This design was run with modified .lib files in place of the original ASAP7 PDK's. Gate delays, capacitances and power were changed (see the excerpt below), so these are not the results of the original ASAP7. The PDK's .lef, .gds and wire RC files are unchanged.

--- src/rtl/spi_master_ctrl.sv ---
// spi_master_ctrl: four-mode SPI master, one word per start; define SPI_CTRL_LSB_FIRST_EN for LSB-first shifting
module spi_master_ctrl #(
  parameter int DATA_W = 8,
  parameter int CLK_DIV = 2
) (
  input  logic              clk,
  input  logic              reset,
  input  logic              start,
  input  logic [1:0]        mode,
  input  logic [DATA_W-1:0] tx_data,
  input  logic              miso,
  output logic              busy,
  output logic              done,
  output logic [DATA_W-1:0] rx_data,
  output logic              cs,
  output logic              sclk,
  output logic              mosi
);
  localparam int CNT_W = $clog2(2 * DATA_W + 1);
  localparam int DIV_W = $clog2(CLK_DIV + 1);
  localparam logic [CNT_W-1:0] LAST = CNT_W'(2 * DATA_W);
  typedef enum logic [1:0] {IDLE, SETUP, XFER, HOLD} state_t;
  state_t state, state_nxt;
  logic [1:0] mode_r;
  logic [DIV_W-1:0] div;
  logic [CNT_W-1:0] cnt, cnt_nxt;
  logic [DATA_W-1:0] tx_sr, rx_sr, tx_src, tx_shift, rx_shift;
  logic tick, lead, emit, smp, tx_bit;
  assign tick = state != IDLE && div == DIV_W'(CLK_DIV - 1);
  assign cnt_nxt = cnt + 1'b1;
  assign lead = cnt_nxt[0];
  assign emit = tick && state != HOLD && (mode_r[0] ? lead : !lead && cnt_nxt != LAST);
  assign smp = tick && state != HOLD && (mode_r[0] != lead);
  always_comb begin
    tx_src = state == IDLE ? tx_data : tx_sr;
`ifdef SPI_CTRL_LSB_FIRST_EN
    tx_bit = tx_src[0];
    tx_shift = tx_src >> 1;
    rx_shift = {miso, rx_sr[DATA_W-1:1]};
`else
    tx_bit = tx_src[DATA_W-1];
    tx_shift = tx_src << 1;
    rx_shift = {rx_sr[DATA_W-2:0], miso};
`endif
  end
  always_comb begin
    state_nxt = state;
    state_nxt = state == IDLE ? (start ? SETUP : IDLE) :
                !tick          ? state :
                state == HOLD  ? IDLE :
                cnt_nxt == LAST ? HOLD : XFER;
  end
  always_ff @(posedge clk) state <= reset ? IDLE : state_nxt;
  always_ff @(posedge clk) begin
    if (reset) begin
      mode_r <= '0;
      div <= '0;
      cnt <= '0;
      tx_sr <= '0;
      rx_sr <= '0;
      rx_data <= busy ? rx_data : '0;
      busy <= 1'b0;
      done <= 1'b0;
      cs <= 1'b1;
      sclk <= 1'b0;
      mosi <= 1'b0;
    end else begin
      done <= 1'b0;
      if (state == IDLE) begin
        mode_r <= mode;
        sclk <= mode[1];
        div <= '0;
        cnt <= '0;
        if (start) begin
          tx_sr <= mode[0] ? tx_data : tx_shift;
          mosi <= mode[0] ? 1'b0 : tx_bit;
          cs <= 1'b0;
          busy <= 1'b1;
        end
      end else begin
        div <= tick ? '0 : div + 1'b1;
        if (tick) begin
          cnt <= cnt_nxt;
          if (state != HOLD) sclk <= mode_r[1] ^ lead;
          if (emit) begin
            tx_sr <= tx_shift;
            mosi <= tx_bit;
          end
          if (smp) rx_sr <= rx_shift;
          if (state == HOLD) begin
            cs <= 1'b1;
            mosi <= 1'b0;
            busy <= 1'b0;
            done <= 1'b1;
            rx_data <= rx_sr;
          end
        end
      end
    end
  end
endmodule
--- config.mk ---
export PLATFORM = asap7
export DESIGN_NAME = spi_master_ctrl
export DESIGN_NICKNAME = d
export VERILOG_FILES = /design/src/rtl/spi_master_ctrl.sv
export SDC_FILE = /design/constraint.sdc
export NUM_CORES = 1
export LEC_CHECK = 0
export BC_NLDM_LIB_FILES = /design/modified/asap7sc7p5t_AO_RVT_FF_nldm_211120.lib /design/modified/asap7sc7p5t_INVBUF_RVT_FF_nldm_220122.lib /design/modified/asap7sc7p5t_OA_RVT_FF_nldm_211120.lib /design/modified/asap7sc7p5t_SIMPLE_RVT_FF_nldm_211120.lib /design/modified/asap7sc7p5t_SEQ_RVT_FF_nldm_220123.lib
export BUFFER_PORTS_ARGS = -buffer_cell BUFx2_ASAP7_75t_R
export CORE_ASPECT_RATIO = 0.5
export CORE_UTILIZATION = 40
export CORNER = BC
export DETAILED_ROUTE_END_ITERATION = 6
export RECOVER_POWER = 100
export SYNTH_ARGS = -nofsm -noshare
export SYNTH_HDL_FRONTEND = slang
export SYNTH_SLANG_ARGS = --single-unit
--- constraint.sdc ---
# times in ps, capacitances in fF
create_clock -name clk -period 333 [get_ports clk]
set_input_delay 66.6 -clock clk [delete_from_list [all_inputs] [get_ports clk]]
set_output_delay 66.6 -clock clk [all_outputs]
set_load 1 [all_outputs]
--- asap7_excerpts/config.mk ---
# Some lines of asap7/config.mk
# The design's config.mk overrides what is set with ?=.
export DONT_USE_CELLS          = *x1p*_ASAP7* *xp*_ASAP7*
export DONT_USE_CELLS          += SDF* ICG*
export MIN_ROUTING_LAYER       ?= M2
export MIN_CLK_ROUTING_LAYER   ?= M4
export MAX_ROUTING_LAYER       ?= M7
--- asap7_excerpts/tech.lef ---
# Some lines of asap7/lef/asap7_tech_1x_201209.lef
LAYER M1
  TYPE ROUTING ;
  DIRECTION VERTICAL ;
  PITCH 0.036 ;
  WIDTH 0.018 ;
END M1
LAYER M2
  TYPE ROUTING ;
  DIRECTION HORIZONTAL ;
  WIDTH 0.018 ;
  PITCH 0.045 0.036 ;
END M2
LAYER M3
  TYPE ROUTING ;
  DIRECTION VERTICAL ;
  PITCH 0.036 ;
  WIDTH 0.018 ;
END M3
LAYER M4
  TYPE ROUTING ;
  DIRECTION HORIZONTAL ;
  PITCH 0.048 ;
  WIDTH 0.024 ;
END M4
LAYER M5
  TYPE ROUTING ;
  DIRECTION VERTICAL ;
  PITCH 0.048 ;
  WIDTH 0.024 ;
END M5
LAYER M6
  TYPE ROUTING ;
  DIRECTION HORIZONTAL ;
  PITCH 0.064 ;
  WIDTH 0.032 ;
END M6
LAYER M7
  TYPE ROUTING ;
  DIRECTION VERTICAL ;
  PITCH 0.064 ;
  WIDTH 0.032 ;
  TYPE ROUTING ;
  DIRECTION VERTICAL ;
END M7
# Some lines of asap7/lef/asap7sc7p5t_28_R_1x_220121a.lef
SITE asap7sc7p5t
  CLASS CORE ;
  SIZE 0.054 BY 0.270 ;
END asap7sc7p5t
--- asap7_excerpts/setRC.tcl ---
# Some lines of asap7/setRC.tcl
# Resistance in kohm and capacitance in fF, per um of wire. Final timing uses extracted values instead.
set_layer_rc -layer M2 -resistance 4.62311E-02 -capacitance 1.84542E-01
set_layer_rc -layer M3 -resistance 3.63251E-02 -capacitance 1.53955E-01
set_layer_rc -layer M4 -resistance 2.03083E-02 -capacitance 1.89434E-01
set_layer_rc -layer M5 -resistance 1.93005E-02 -capacitance 1.71593E-01
set_layer_rc -layer M6 -resistance 1.18619E-02 -capacitance 1.76146E-01
set_layer_rc -layer M7 -resistance 1.25311E-02 -capacitance 1.47030E-01
set_wire_rc -signal -resistance 3.23151E-02 -capacitance 1.73323E-01
set_wire_rc -clock -resistance 5.13971E-02 -capacitance 1.44549E-01
--- asap7_excerpts/modified/cells.lib ---
/* modified .lib (not the original values) */
/* Excerpt of the modified library that the flow read. It holds, for a selection of cell families,
   the type with the most total area after synthesis (run 1). Some cells of the worst setup path
   after synthesis (run 1) are included. Delay tables are given for some arcs of that path, cut to
   the rows and columns near its slews and loads. Of an arc's conditions, only those that set its
   delay on the path are kept. Further tables are examples, with their first few index points only.
   Units and nominal conditions, the same in each file, are given once. Everything else is left out.
   */
/* /design/modified/asap7sc7p5t_AO_RVT_FF_nldm_211120.lib (modified) */
library (asap7sc7p5t_AO_RVT_FF_nldm_211120) {
  delay_model : table_lookup;
  capacitive_load_unit (1,ff);
  leakage_power_unit : "1pW";
  time_unit : "1ps";
  voltage_unit : "1V";
  nom_voltage : 0.77;
  lu_table_template (delay_template_7x7_x1) {
    variable_1 : input_net_transition;
    variable_2 : total_output_net_capacitance;
  }
  power_lut_template (power_template_7x7_x1) {
    variable_1 : input_transition_time;
    variable_2 : total_output_net_capacitance;
  }
  cell (AO21x1_ASAP7_75t_R) {
    area : 0.08748;
    leakage_power () {
      value : 177.153;
    }
    pin (Y) {
      direction : output;
      function : "(A1 * A2) + (B)";
      max_capacitance : 46.08;
      timing () {
        related_pin : "B";
        timing_sense : positive_unate;
        timing_type : combinational;
        when : "(!A1 * A2)";
        cell_fall (delay_template_7x7_x1) {
          index_1 ("10, 20, 40");
          index_2 ("0.72, 1.44");
          values ( \
            "23.668, 26.8795", \
            "26.7383, 29.9817", \
            "31.4793, 34.8466" \
          );
        }
      }
      internal_power () {
        related_pin : "B";
        when : "(!A1 * !A2)";
        rise_power (power_template_7x7_x1) {
          index_1 ("5, 10");
          index_2 ("0.72, 1.44");
          values ( \
            "0.164423, 0.172158", \
            "0.156528, 0.162893" \
          );
        }
      }
    }
    pin (A1) {
      direction : input;
      capacitance : 0.589008;
    }
    pin (A2) {
      direction : input;
      capacitance : 0.602464;
    }
    pin (B) {
      direction : input;
      capacitance : 0.60274;
    }
  }
}
/* /design/modified/asap7sc7p5t_INVBUF_RVT_FF_nldm_220122.lib (modified) */
library (asap7sc7p5t_INVBUF_RVT_FF_nldm_211120) {
  lu_table_template (delay_template_7x7_x1) {
    variable_1 : input_net_transition;
    variable_2 : total_output_net_capacitance;
  }
  cell (BUFx3_ASAP7_75t_R) {
    area : 0.08748;
    pin (Y) {
      direction : output;
      function : "A";
      max_capacitance : 92.16;
      timing () {
        related_pin : "A";
        timing_sense : positive_unate;
        timing_type : combinational;
        cell_rise (delay_template_7x7_x1) {
          index_1 ("5, 10, 20, 40");
          index_2 ("5.76, 11.52, 23.04");
          values ( \
            "17.1386, 22.7722, 33.6717", \
            "18.7243, 24.3498, 35.2508", \
            "21.6181, 27.198, 38.1027", \
            "25.5041, 31.1819, 42.0382" \
          );
        }
      }
    }
    pin (A) {
      direction : input;
      capacitance : 0.665772;
    }
  }
  cell (BUFx6f_ASAP7_75t_R) {
    area : 0.1458;
    leakage_power () {
      value : 386.176;
    }
    pin (Y) {
      direction : output;
      function : "A";
      max_capacitance : 184.32;
    }
    pin (A) {
      direction : input;
      capacitance : 1.27983;
    }
  }
  cell (INVx1_ASAP7_75t_R) {
    area : 0.04374;
    leakage_power () {
      value : 55.1214;
    }
    pin (Y) {
      direction : output;
      function : "!A";
      max_capacitance : 46.08;
      timing () {
        related_pin : "A";
        timing_sense : negative_unate;
        timing_type : combinational;
        cell_rise (delay_template_7x7_x1) {
          index_1 ("5, 10, 20");
          index_2 ("0.72, 1.44, 2.88");
          values ( \
            "7.1558, 9.8767, 15.2047", \
            "9.19217, 12.1936, 17.4976", \
            "12.074, 16.0609, 22.3433" \
          );
        }
      }
    }
    pin (A) {
      direction : input;
      capacitance : 0.738413;
    }
  }
}
/* /design/modified/asap7sc7p5t_OA_RVT_FF_nldm_211120.lib (modified) */
library (asap7sc7p5t_OA_RVT_FF_nldm_211120) {
  lu_table_template (delay_template_7x7_x1) {
    variable_1 : input_net_transition;
    variable_2 : total_output_net_capacitance;
  }
  power_lut_template (power_template_7x7_x1) {
    variable_1 : input_transition_time;
    variable_2 : total_output_net_capacitance;
  }
  cell (OA211x2_ASAP7_75t_R) {
    area : 0.11664;
    leakage_power () {
      value : 299.945;
    }
    pin (Y) {
      direction : output;
      function : "(A1 * B * C) + (A2 * B * C)";
      max_capacitance : 92.16;
      timing () {
        related_pin : "C";
        timing_sense : positive_unate;
        timing_type : combinational;
        when : "(A1 * A2 * B)";
        cell_fall (delay_template_7x7_x1) {
          index_1 ("5, 10");
          index_2 ("1.44, 2.88, 5.76");
          values ( \
            "38.5441, 42.6683, 49.2208", \
            "40.7123, 44.8554, 51.426" \
          );
        }
      }
      internal_power () {
        related_pin : "C";
        when : "(!A1 * A2 * B)";
        rise_power (power_template_7x7_x1) {
          index_1 ("5, 10, 20");
          index_2 ("1.44, 2.88, 5.76");
          values ( \
            "0.232196, 0.238266, 0.247609", \
            "0.230043, 0.235908, 0.245331", \
            "0.22737, 0.232325, 0.235214" \
          );
        }
      }
    }
    pin (A1) {
      direction : input;
      capacitance : 0.595283;
    }
    pin (A2) {
      direction : input;
      capacitance : 0.627461;
    }
    pin (B) {
      direction : input;
      capacitance : 0.480719;
    }
    pin (C) {
      direction : input;
      capacitance : 0.491987;
    }
  }
}
/* /design/modified/asap7sc7p5t_SIMPLE_RVT_FF_nldm_211120.lib (modified) */
library (asap7sc7p5t_SIMPLE_RVT_FF_nldm_250407) {
  lu_table_template (delay_template_7x7) {
    variable_1 : input_net_transition;
    variable_2 : total_output_net_capacitance;
  }
  cell (AND2x2_ASAP7_75t_R) {
    area : 0.08748;
    cell_leakage_power : 244.01;
    leakage_power () {
      value : 244.01;
    }
    pin (Y) {
      direction : output;
      function : "(A * B)";
      max_capacitance : 92.16;
      timing () {
        related_pin : "A";
        timing_sense : positive_unate;
        timing_type : combinational;
        cell_rise (delay_template_7x7) {
          index_1 ("5, 10");
          index_2 ("1.44, 2.88");
          values ( \
            "12.021, 14.0794", \
            "12.8234, 14.8798" \
          );
        }
      }
    }
    pin (A) {
      direction : input;
      capacitance : 0.412835;
    }
    pin (B) {
      direction : input;
      capacitance : 0.421218;
    }
  }
  cell (NAND2x1_ASAP7_75t_R) {
    area : 0.08748;
    cell_leakage_power : 127.79;
    leakage_power () {
      value : 127.79;
    }
    pin (Y) {
      direction : output;
      function : "(!A) + (!B)";
      max_capacitance : 46.08;
      timing () {
        related_pin : "A";
        timing_sense : negative_unate;
        timing_type : combinational;
        cell_fall (delay_template_7x7) {
          index_1 ("10, 20");
          index_2 ("0.72, 1.44");
          values ( \
            "7.44046, 9.33886", \
            "8.69973, 10.8896" \
          );
        }
      }
    }
    pin (A) {
      direction : input;
      capacitance : 1.01424;
    }
    pin (B) {
      direction : input;
      capacitance : 1.01572;
    }
  }
  cell (NOR2x1_ASAP7_75t_R) {
    area : 0.08748;
    cell_leakage_power : 114.682;
    leakage_power () {
      value : 114.682;
    }
    pin (Y) {
      direction : output;
      function : "(!A * !B)";
      max_capacitance : 46.08;
      timing () {
        related_pin : "A";
        timing_sense : negative_unate;
        timing_type : combinational;
        cell_rise (delay_template_7x7) {
          index_1 ("5, 10, 20");
          index_2 ("0.72, 1.44, 2.88");
          values ( \
            "6.31528, 8.07355, 11.5125", \
            "7.44964, 9.26403, 12.7202", \
            "8.91106, 11.0743, 14.9147" \
          );
        }
      }
    }
    pin (A) {
      direction : input;
      capacitance : 1.05676;
    }
    pin (B) {
      direction : input;
      capacitance : 1.07106;
    }
  }
  cell (OR3x1_ASAP7_75t_R) {
    area : 0.08748;
    cell_leakage_power : 190.754;
    leakage_power () {
      value : 190.754;
    }
    pin (Y) {
      direction : output;
      function : "(A) + (B) + (C)";
      max_capacitance : 46.08;
      timing () {
        related_pin : "A";
        timing_sense : positive_unate;
        timing_type : combinational;
        cell_fall (delay_template_7x7) {
          index_1 ("5, 10, 20");
          index_2 ("0.72, 1.44");
          values ( \
            "16.3792, 18.7128", \
            "17.4998, 19.8247", \
            "20.0919, 22.4148" \
          );
        }
      }
    }
    pin (A) {
      direction : input;
      capacitance : 0.503345;
    }
    pin (B) {
      direction : input;
      capacitance : 0.472154;
    }
    pin (C) {
      direction : input;
      capacitance : 0.497626;
    }
  }
  cell (XNOR2x2_ASAP7_75t_R) {
    area : 0.16038;
    cell_leakage_power : 260.877;
    leakage_power () {
      value : 260.877;
    }
    pin (Y) {
      direction : output;
      function : "(A * B) + (!A * !B)";
      max_capacitance : 92.16;
      timing () {
        related_pin : "A";
        timing_sense : non_unate;
        timing_type : combinational;
        cell_rise (delay_template_7x7) {
          index_1 ("5, 10, 20");
          index_2 ("1.44, 2.88, 5.76");
          values ( \
            "24.2603, 26.9132, 31.676", \
            "25.6121, 28.2713, 33.0293", \
            "27.9781, 30.6339, 35.4042" \
          );
        }
      }
    }
    pin (A) {
      direction : input;
      capacitance : 0.85497;
    }
    pin (B) {
      direction : input;
      capacitance : 0.801329;
    }
  }
}
/* /design/modified/asap7sc7p5t_SEQ_RVT_FF_nldm_220123.lib (modified) */
library (asap7sc7p5t_SEQ_RVT_FF_nldm_220123) {
  lu_table_template (delay_template_7x7) {
    variable_1 : input_net_transition;
    variable_2 : total_output_net_capacitance;
  }
  power_lut_template (passive_power_template_7x1) {
    variable_1 : input_transition_time;
  }
  cell (DFFHQNx1_ASAP7_75t_R) {
    area : 0.2916;
    leakage_power () {
      value : 290.847;
    }
    pin (QN) {
      direction : output;
      function : "IQN";
      max_capacitance : 46.08;
      timing () {
        related_pin : "CLK";
        timing_sense : non_unate;
        timing_type : rising_edge;
        cell_rise (delay_template_7x7) {
          index_1 ("5, 10, 20");
          index_2 ("0.72, 1.44");
          values ( \
            "32.7423, 35.9736", \
            "34.268, 37.4607", \
            "36.7549, 39.9883" \
          );
        }
      }
    }
    pin (CLK) {
      direction : input;
      capacitance : 0.433268;
      internal_power () {
        when : "(!D * !QN)";
        fall_power (passive_power_template_7x1) {
          index_1 ("5, 10");
          values ( \
            "0.620447, 0.615439" \
          );
        }
      }
    }
    pin (D) {
      direction : input;
      capacitance : 0.51572;
    }
    ff (IQN,IQNN) {
      clocked_on : "CLK";
      next_state : "!D";
    }
  }
}
Results with the modified .lib:
# Use of the excerpt's cells after synthesis (run 1)
synth_cell_usage:
  columns: ["lib_cell", "count", "total_area_um2"]
  rows:
  - ["DFFHQNx1", 40, 11.664]
  - ["AO21x1", 27, 2.362]
  - ["OA211x2", 17, 1.983]
  - ["INVx1", 35, 1.531]
  - ["NAND2x1", 17, 1.487]
  - ["BUFx6f", 7, 1.021]
  - ["OR3x1", 11, 0.962]
  - ["AND2x2", 10, 0.875]
  - ["XNOR2x2", 2, 0.321]
  - ["BUFx3", 3, 0.262]
  - ["NOR2x1", 3, 0.262]
  - ["other types (17)", 55, 6.313]
  - ["total", 227, 29.043]

# Worst setup path after synthesis (run 1), arc by arc
# Ideal clock, no wire load.
synth_path_start:
  kind: "input -> register"
  port_arrival_ps: 66.6
synth_arcs:
  columns: ["lib_cell", "arc", "edges", "input_slew_ps", "load_cap_fF", "arc_delay_ps", "out_arrival_ps"]
  rows:
  - ["BUFx3", "A->Y", "rise->rise", 0.0, 6.75, 16.5, 83.1]
  - ["BUFx3", "A->Y", "rise->rise", 17.5, 6.30, 21.4, 104.5]
  - ["NAND2x1", "A->Y", "rise->fall", 16.8, 0.48, 7.6, 112.2]
  - ["OA211x2", "C->Y", "fall->fall", 7.5, 0.60, 37.2, 149.4]
  - ["AO21x1", "B->Y", "fall->fall", 13.0, 0.50, 23.6, 173.0]
  - ["OR3x1", "A->Y", "fall->fall", 9.4, 1.18, 18.8, 191.8]
  - ["AOI21x1", "A1->Y", "fall->rise", 10.4, 0.52, 11.0, 202.8]
synth_path_end:
  t_arrival_ps: 202.8
  t_required_ps: 321.1
  path_slack_ps: 118.3

Results with the modified .lib:
==> flow_metrics.tcl, run 1 <==
set metrics [dict create \
    ant_nets 0 \
    mostFrequentLayoutCells "40 x DFFHQNx1, 35 x INVx1, 28 x BUFx2" \
    layout.nets 258 \
    numCtsBuffers 5 \
    yosysSeqAreaShare_pct 40.2 \
    vias 1935 \
    setup_viol 0 \
    grt_pass1_vias 1766 \
    cts_tree "built" \
    synth_seq_cells 40 \
    p_int_mw 0.289 \
    drt_wl_total_um 464 \
    min_from "rx_data[2]" \
    layout_commonest_cell "DFFHQNx1" \
    vdd_drop_max_mv 3.49 \
    timing.max_cap.violations 0 \
    cp-end-kind "flip-flop" \
    status "finished clean" \
    cts_root_buf "BUFx4" \
    worst_pin_slew_ps 101 \
    cts_hold_buf 0 \
    leakagePower_nw 38.2 \
    critPathMaxFanout 11 \
    drtPass1Iterations 3 \
    syn-mean-instance-area_um2 0.128 \
    drtIter0Drc 50 \
    finalHoldViolCount 0 \
    start_kind "flip-flop" \
    track_usage_pct 5.40 \
    worstPathArrival_ps 289 \
    powerDensity_nw_per_um2 12300 \
    cpMaxStageDelayCell "DFFHQNx1" \
    num_rows 22 \
    grt_pass1_wl_um 796 \
    cts-resized-gates 0 \
    finalPower_mw 0.383 \
    drc 0 \
    m2Wirelength_um 211 \
    min_period_ps 245 \
    route.m3.wl_um 207 \
    nFillCells 377 \
    timing.final.crit_share_pct 73.5 \
    io_buffers 26 \
    routedWlPerCell_um 1.61 \
    crit_chain "XOR2x1 -> AND3x1 -> AO21x1 -> AO221x1 -> OA21x2" \
    drive_gt1_share_pct 29.4 \
    maxSlewHeadroom_pct 68.6 \
    final_util_pct 43.9 \
    cpLargestDelayFamily "compound AO/OA/AOI/OAI gates" \
    die_x_um 14.1 \
    dieArea_um2 113 \
    vias_per_cell 6.70 \
    pwr-share-clk_pct 34.6 \
    switchingPower_mw 0.0941 \
    dr_wl_m4_um 31 \
    synth_cell_types 28 \
    core_um2 71.2 \
    crit_start "state[0]" \
    setup-tns-final_ps 0 \
    fin_skew_ps 2.43 \
    diodes 0 \
    htreeDepth 2 \
    clkSlewWorstSetupHoldPaths_ps 17 \
    ys_warn_count 1 \
    cts_num_sinks 40 \
    pwr-share-comb_pct 20.7 \
    clock_latency_ps 43 \
    grt_max_degree 18 \
    post-cts-setup-buffers 0 \
    place_congestion 0.528 \
    critPathMaxStageDelay_ps 58 \
    syn_area_um2 29.0 \
    cp.required_ps 377 \
    switching_share_pct 24.5 \
    cts_buffer_depth 2 \
    finalMaxSlewViolations 0 \
    cp_num_buf_inv 0 \
    hold_path.class "flip-flop to flip-flop" \
    grt_overflow 0 \
    syn_nets 241 \
    die_h_um 8.03 \
    fmax_mhz 4090 \
    initial_core_util_pct 40.8 \
    seqPwrFrac_pct 44.7 \
    io_pins 27 \
    reg2reg_from "state[0]" \
    dpl.hpwl_um 344 \
    synth_cells 227 \
    rsz0062_at_grt "no" \
    synthToLayoutAreaGrowth_pct 7.73 \
    crit_type "flip-flop to flip-flop" \
]
-- power groups by stage --
stage / logic [mW] / clock network (mW) / registers, mW
floorplan: 0.0797 / 0 / 0.175
global placement: 0.0790 / 0 / 0.177
detailed placement: 0.0795 / 0 / 0.177
CTS: 0.0796 / 0.134 / 0.172
global route: 0.0832 / 0.140 / 0.172
finish: 0.0792 / 0.133 / 0.172
-- routing by layer --
layer  global-route usage [%]  vias to the layer above  share of wire, %
M7                          0                        -                 0
M6                          0                        0                 0
M5                       1.86                        0               3.0
M4                       2.09                       19               6.7
M3                       9.41                       83                45
M2                       13.2                     1031                45
M1                          -                      802                 -
-- stage by stage --
| stage | hold WS, ps | instance area [um2] | setup WS, ps | std cells |
|---|---|---|---|---|
| 2_1_floorplan | 37.3 | 29.0 | 118 | 227 |
| 3_3_place_gp | 38.1 | 30.5 | 82.8 | 281 |
| 3_5_place_dp | 38.5 | 30.5 | 79.7 | 281 |
| 4_1_cts | 38.7 | 31.3 | 88.7 | 289 |
| 5_1_grt | 39.4 | 31.3 | 82.2 | 289 |
| 6_report | 38.9 | 31.3 | 88.2 | 289 |
-- worst reg2reg max path: cells and delay by family (launching register included) --
family | cells | stage delay (ps)
AO/OA/AOI/OAI | 3 | 125
flip-flops | 1 | 58
XOR/XNOR | 1 | 34
AND/OR/NAND/NOR | 1 | 29
-- flip-flops by register name, indices dropped and copies added (netlist names), 2 cells and up --
name and flops:
state 2, div 2, cnt 5, rx_data 8
mode_r 2, tx_sr 8, rx_sr 8
-- final timing paths --
kind	endpoint	slack, ps	cells after the start
max reg2reg	mosi	88	5
min	rx_data[2]	39	1
max	mosi	88	5
min reg2reg	rx_data[2]	39	1
-- logic make-up (layout without fill, tap and decap cells) --
group	after synthesis	count (layout)	share of synthesized area (%)
AO/OA/AOI/OAI	73	73	27.8
XOR/XNOR	5	5	2.81
buffers and inverters	53	71	11.8
flip-flops	40	40	40.2
AND/OR/NAND/NOR	56	56	17.4
-- final cells by class --
cell class | instances | area, um2 | share of cell area (%)
inverter | 37 | 1.68 | 5.36
timing repair buffer | 26 | 1.90 | 6.06
sequential | 40 | 11.7 | 37.3
clock buffer | 8 | 0.831 | 2.66
tap | 44 | 1.28 | 4.10
multi-input combinational | 134 | 13.9 | 44.5
-- cells in the mapped netlist (all sizes together) --
library cell | number | area (um2)
XOR2 | 3 | 0.496
NOR2 | 3 | 0.262
AOI21 | 11 | 1.28
DFFHQN | 40 | 11.7
AO32 | 2 | 0.233
AOI211 | 2 | 0.350
AND2 | 10 | 0.875
OA211 | 17 | 1.98
XNOR2 | 2 | 0.321
OR5 | 1 | 0.117
OAI22 | 8 | 1.17
NAND2 | 17 | 1.49
AO21 | 27 | 2.36
INV | 37 | 1.68
OR3 | 11 | 0.962
OR4 | 6 | 0.612
AO221 | 2 | 0.292
AND5 | 1 | 0.117
OR2 | 1 | 0.0875
AND3 | 6 | 0.525
BUF | 16 | 1.76
OA21 | 4 | 0.408
No activity file was read; power rests on OpenSTA's default activity.
==> inputs of run 2 (changes only) <==
==> constraint.sdc (replaced) <==
# times in ps, capacitances in fF
create_clock -name clk -period 220 [get_ports clk]
set_input_delay 44 -clock clk [delete_from_list [all_inputs] [get_ports clk]]
set_output_delay 44 -clock clk [all_outputs]
set_load 1 [all_outputs]
Results with the modified .lib:
==> flow_metrics.tcl, run 2 (synthesized netlist as in run 1, its figures left out) <==
set metrics [dict create \
    register_area_um2 11.7 \
    crit_type "flip-flop to flip-flop" \
    holdWs_ps 15.7 \
    cpLargestDelayFamily "compound AO/OA/AOI/OAI gates" \
    layout.nets 272 \
    layout_commonest_cell "DFFHQNx1" \
    critPathMaxStageDelay_ps 52 \
    timing.final.crit_share_pct 94.6 \
    dpl.hpwl_um 358 \
    initial_core_util_pct 40.8 \
    finalMaxSlewViolations 0 \
    post-cts-setup-buffers 0 \
    m2Wirelength_um 205 \
    fmax_mhz 4810 \
    io_buffers 26 \
    cp_num_buf_inv 1 \
    numCtsBuffers 5 \
    num_rows 22 \
    maxSlewHeadroom_pct 74.7 \
    reg_top3 "rx_data x8, rx_sr x8, tx_sr x8" \
    clkSlewWorstSetupHoldPaths_ps 17 \
    powerDensity_nw_per_um2 18300 \
    leakagePower_nw 39.8 \
    multiInputGateArea_um2 13.9 \
    die_x_um 14.1 \
    nFillCells 377 \
    dieArea_um2 113 \
    status "finished clean" \
    cp.required_ps 251 \
    worst_pin_slew_ps 81.1 \
    cpMaxStageDelayCell "DFFHQNx1" \
    mostFrequentLayoutCells "40 x DFFHQNx1, 36 x INVx1, 31 x BUFx2" \
    rsz0062_at_grt "no" \
    fin_skew_ps 2.25 \
    critPathMaxFanout 9 \
    cts_tree "built" \
    core_um2 71.2 \
    clock_latency_ps 43 \
    ant_nets 0 \
    final_util_pct 45.5 \
    grt_overflow 0 \
    die_h_um 8.03 \
    cts_hold_buf 0 \
    grt_pass1_wl_um 821 \
    diodes 0 \
    min_period_ps 208 \
    synthToLayoutAreaGrowth_pct 11.6 \
    vdd_drop_max_mv 5.39 \
    route.m3.wl_um 229 \
    grt_max_degree 18 \
    routedWlPerCell_um 1.59 \
    finalHoldViolCount 0 \
    cts_buffer_depth 2 \
    hold_path.class "input port to flip-flop" \
    post-place-cells 295 \
    place_congestion 0.519 \
    io_pins 27 \
    drive_gt1_share_pct 32.8 \
    htreeDepth 2 \
    cts_root_buf "BUFx4" \
    drc 0 \
    layout.cells.non_filler 303 \
    track_usage_pct 5.48 \
    dr_wl_m4_um 35 \
    vias_per_cell 6.28 \
    worstPathArrival_ps 239 \
    timing.max_cap.violations 0 \
    cp-end-kind "flip-flop" \
    cts-resized-gates 0 \
    drtIter0Drc 43 \
    crit_top_cell "AO21x1" \
    drt_wl_total_um 482 \
    crit_chain "XOR2x1 -> AND3x1 -> AO21x1 -> BUFx3 -> AO21x1 -> AOI21x1" \
    setup_viol 0 \
    setup-tns-final_ps 0 \
    vias 1904 \
    cts_num_sinks 40 \
    start_kind "flip-flop" \
    grt_pass1_vias 1951 \
    drtPass1Iterations 3 \
]
[run 2: final timing paths]
kind                 start  slack, ps  depth (start not counted)          to
setup / recovery  state[0]         12                          6    tx_sr[2]
hold reg to reg   rx_sr[3]         37                          1  rx_data[3]
setup reg to reg  state[0]         12                          6    tx_sr[2]
hold / removal       reset         16                          2   mode_r[1]
[run 2: layout make-up]
class	instances	area share [%]
Multi-Input combinational cell	134	43.0
Tap cell	44	3.96
Inverter	37	5.04
Sequential cell	40	36.0
Clock buffer	8	2.56
Timing Repair Buffer	40	9.49
[run 2: power by group]
| group | switching [mW] | internal [mW] |
|---|---|---|
| sequential | 0.00946 | 0.249 |
| combinational | 0.0588 | 0.0777 |
| clock | 0.0765 | 0.123 |
| total | 0.145 | 0.450 |
[run 2: per-stage QoR]
step | power [mW] | instance area (um2) | worst slack [ps]
2_1_floorplan | 0.385 | 29.0 | 25.2
3_3_place_gp | 0.403 | 31.7 | 14.1
3_5_place_dp | 0.404 | 31.7 | 11.3
4_1_cts | 0.598 | 32.5 | 11.5
5_1_grt | 0.611 | 32.4 | 5.68
6_report | 0.595 | 32.4 | 11.9
[run 2: metal layers]
layer | vias up | global-route usage [%] | part of all wire (%)
M1 | 830 | - | -
M2 | 991 | 12.0 | 43
M3 | 70 | 11.2 | 48
M4 | 13 | 2.09 | 7.3
M5 | 0 | 1.34 | 2.3
M6 | 0 | 0 | 0
M7 | - | 0 | 0
==> inputs of run 3 (changes only) <==
--- a/config.mk
+++ b/config.mk
@@ -11,7 +11,7 @@
 export CORE_UTILIZATION = 40
 export CORNER = BC
 export DETAILED_ROUTE_END_ITERATION = 6
-export RECOVER_POWER = 100
+export RECOVER_POWER = 50
 export SYNTH_ARGS = -nofsm -noshare
 export SYNTH_HDL_FRONTEND = slang
 export SYNTH_SLANG_ARGS = --single-unit
Results with the modified .lib:
==> flow_metrics.tcl, run 3 (synthesized netlist as in run 1, its figures left out) <==
set metrics [dict create \
    dpl.hpwl_um 358 \
    drc 0 \
    hold_path.class "input port to flip-flop" \
    layout.nets 272 \
    dieArea_um2 113 \
    drive_gt1_share_pct 32.8 \
    cts_root_buf "BUFx4" \
    start_kind "flip-flop" \
    layout_commonest_cell "DFFHQNx1" \
    r2r_slack_ps 11 \
    cts_hold_buf 0 \
    worst_pin_slew_ps 81.3 \
    nFillCells 377 \
    finalMaxSlewViolations 0 \
    vdd_drop_max_mv 5.39 \
    leakagePower_nw 39.9 \
    ff2ff_path_depth 6 \
    finalHoldViolCount 0 \
    vias_per_cell 6.38 \
    clkSlewWorstSetupHoldPaths_ps 17 \
    diodes 0 \
    status "finished clean" \
    worstPathArrival_ps 240 \
    setup-tns-final_ps 0 \
    vias 1933 \
    reg_top3 "rx_data x8, rx_sr x8, tx_sr x8" \
    core_um2 71.2 \
    htreeDepth 2 \
    holdPathEnd "mode_r[1]" \
    hold_depth 2 \
    post-cts-setup-buffers 0 \
    io_buffers 26 \
    fin_skew_ps 2.29 \
    reg2reg_from "state[0]" \
    mostFrequentLayoutCells "40 x DFFHQNx1, 36 x INVx1, 29 x BUFx2" \
    worst_r2r_endpoint "tx_sr[2]" \
    cts_tree "built" \
    routedWlPerCell_um 1.60 \
    timing.max_cap.violations 0 \
    numCtsBuffers 5 \
    io_pins 27 \
    drtPass1Iterations 3 \
    cts_num_sinks 40 \
    rsz0062_at_grt "no" \
    drt_wl_total_um 484 \
    setup_ws_ps 11.5 \
    synthToLayoutAreaGrowth_pct 11.7 \
    maxSlewHeadroom_pct 74.6 \
    clock_latency_ps 43 \
    initial_core_util_pct 40.8 \
    track_usage_pct 5.48 \
    fmax_mhz 4800 \
    cts-resized-gates 0 \
    cts_buffer_depth 2 \
    dpl_worst_slack_ps 11.3 \
    grt_pass1_wl_um 821 \
    grt_pass1_vias 1951 \
    powerDensity_nw_per_um2 18300 \
    die_h_um 8.03 \
    drtIter0Drc 50 \
    setup_viol 0 \
    min_from "reset" \
    min_period_ps 209 \
    die_x_um 14.1 \
    critPathMaxFanout 9 \
    crit_type "flip-flop to flip-flop" \
    place_congestion 0.519 \
    num_rows 22 \
    grt_max_degree 18 \
    grt_overflow 0 \
    timing.final.crit_share_pct 94.8 \
    cp-end-kind "flip-flop" \
    ant_nets 0 \
    cp.required_ps 251 \
]
[run 3: cell types whose count changed in the layout (fill, tap and decap cells not counted)]
| cell | previous run | this run |
|---|---|---|
| BUFx2 | 31 | 29 |
| BUFx3 | 11 | 13 |
[run 3: worst max path at each step]
stage             start       end
2_1_floorplan  state[0]      mosi
3_3_place_gp   state[0]  tx_sr[0]
3_5_place_dp   state[0]  tx_sr[0]
4_1_cts        state[0]  tx_sr[2]
5_1_grt        state[0]  tx_sr[2]
6_report       state[0]  tx_sr[2]
[run 3: power breakdown]
part / leakage (nW) / switching, mW / internal, mW
clock network: 0.917 / 0.0764 / 0.123
logic: 26.4 / 0.0590 / 0.0782
registers: 12.6 / 0.00945 / 0.249
[run 3: layout make-up]
type                       instances  area (um2)  area share, %
clock buffer                       8       0.831           2.56
multi-input combinational        134        13.9           42.9
sequential                        40        11.7           35.9
inverter                          37        1.63           5.03
timing repair buffer              40        3.11           9.57
tap                               44        1.28           3.95
[run 3: per-stage QoR]
stage                     area [um2]  util, %  instances  hold WS [ps]  power, mW
after floorplan                 29.0        -        227          37.3      0.385
after global placement          31.7     44.5        295          38.4      0.403
after detailed placement        31.7     44.5        295          38.2      0.404
after CTS                       32.5     45.7        303          15.2      0.598
after global routing            32.5     45.6        303          15.1      0.612
final                           32.5     45.6        303          15.8      0.595
[run 3: per-layer routing]
metal | up-vias | routed length (um) | part of all wire, % | track usage, %
M7 | - | 0 | 0 | 0
M6 | 0 | 0 | 0 | 0
M5 | 0 | 12 | 2.5 | 1.34
M4 | 16 | 34 | 7.0 | 2.09
M3 | 70 | 230 | 48 | 11.2
M2 | 1017 | 207 | 43 | 12.0
M1 | 830 | - | - | -
[run 3: critical path, cell delays in order (launching register included)]
cell      delay, ps
DFFHQNx1         52
XOR2x1           30
AND3x1           21
AO21x1           31
BUFx3            22
AO21x1           26
AOI21x1          14
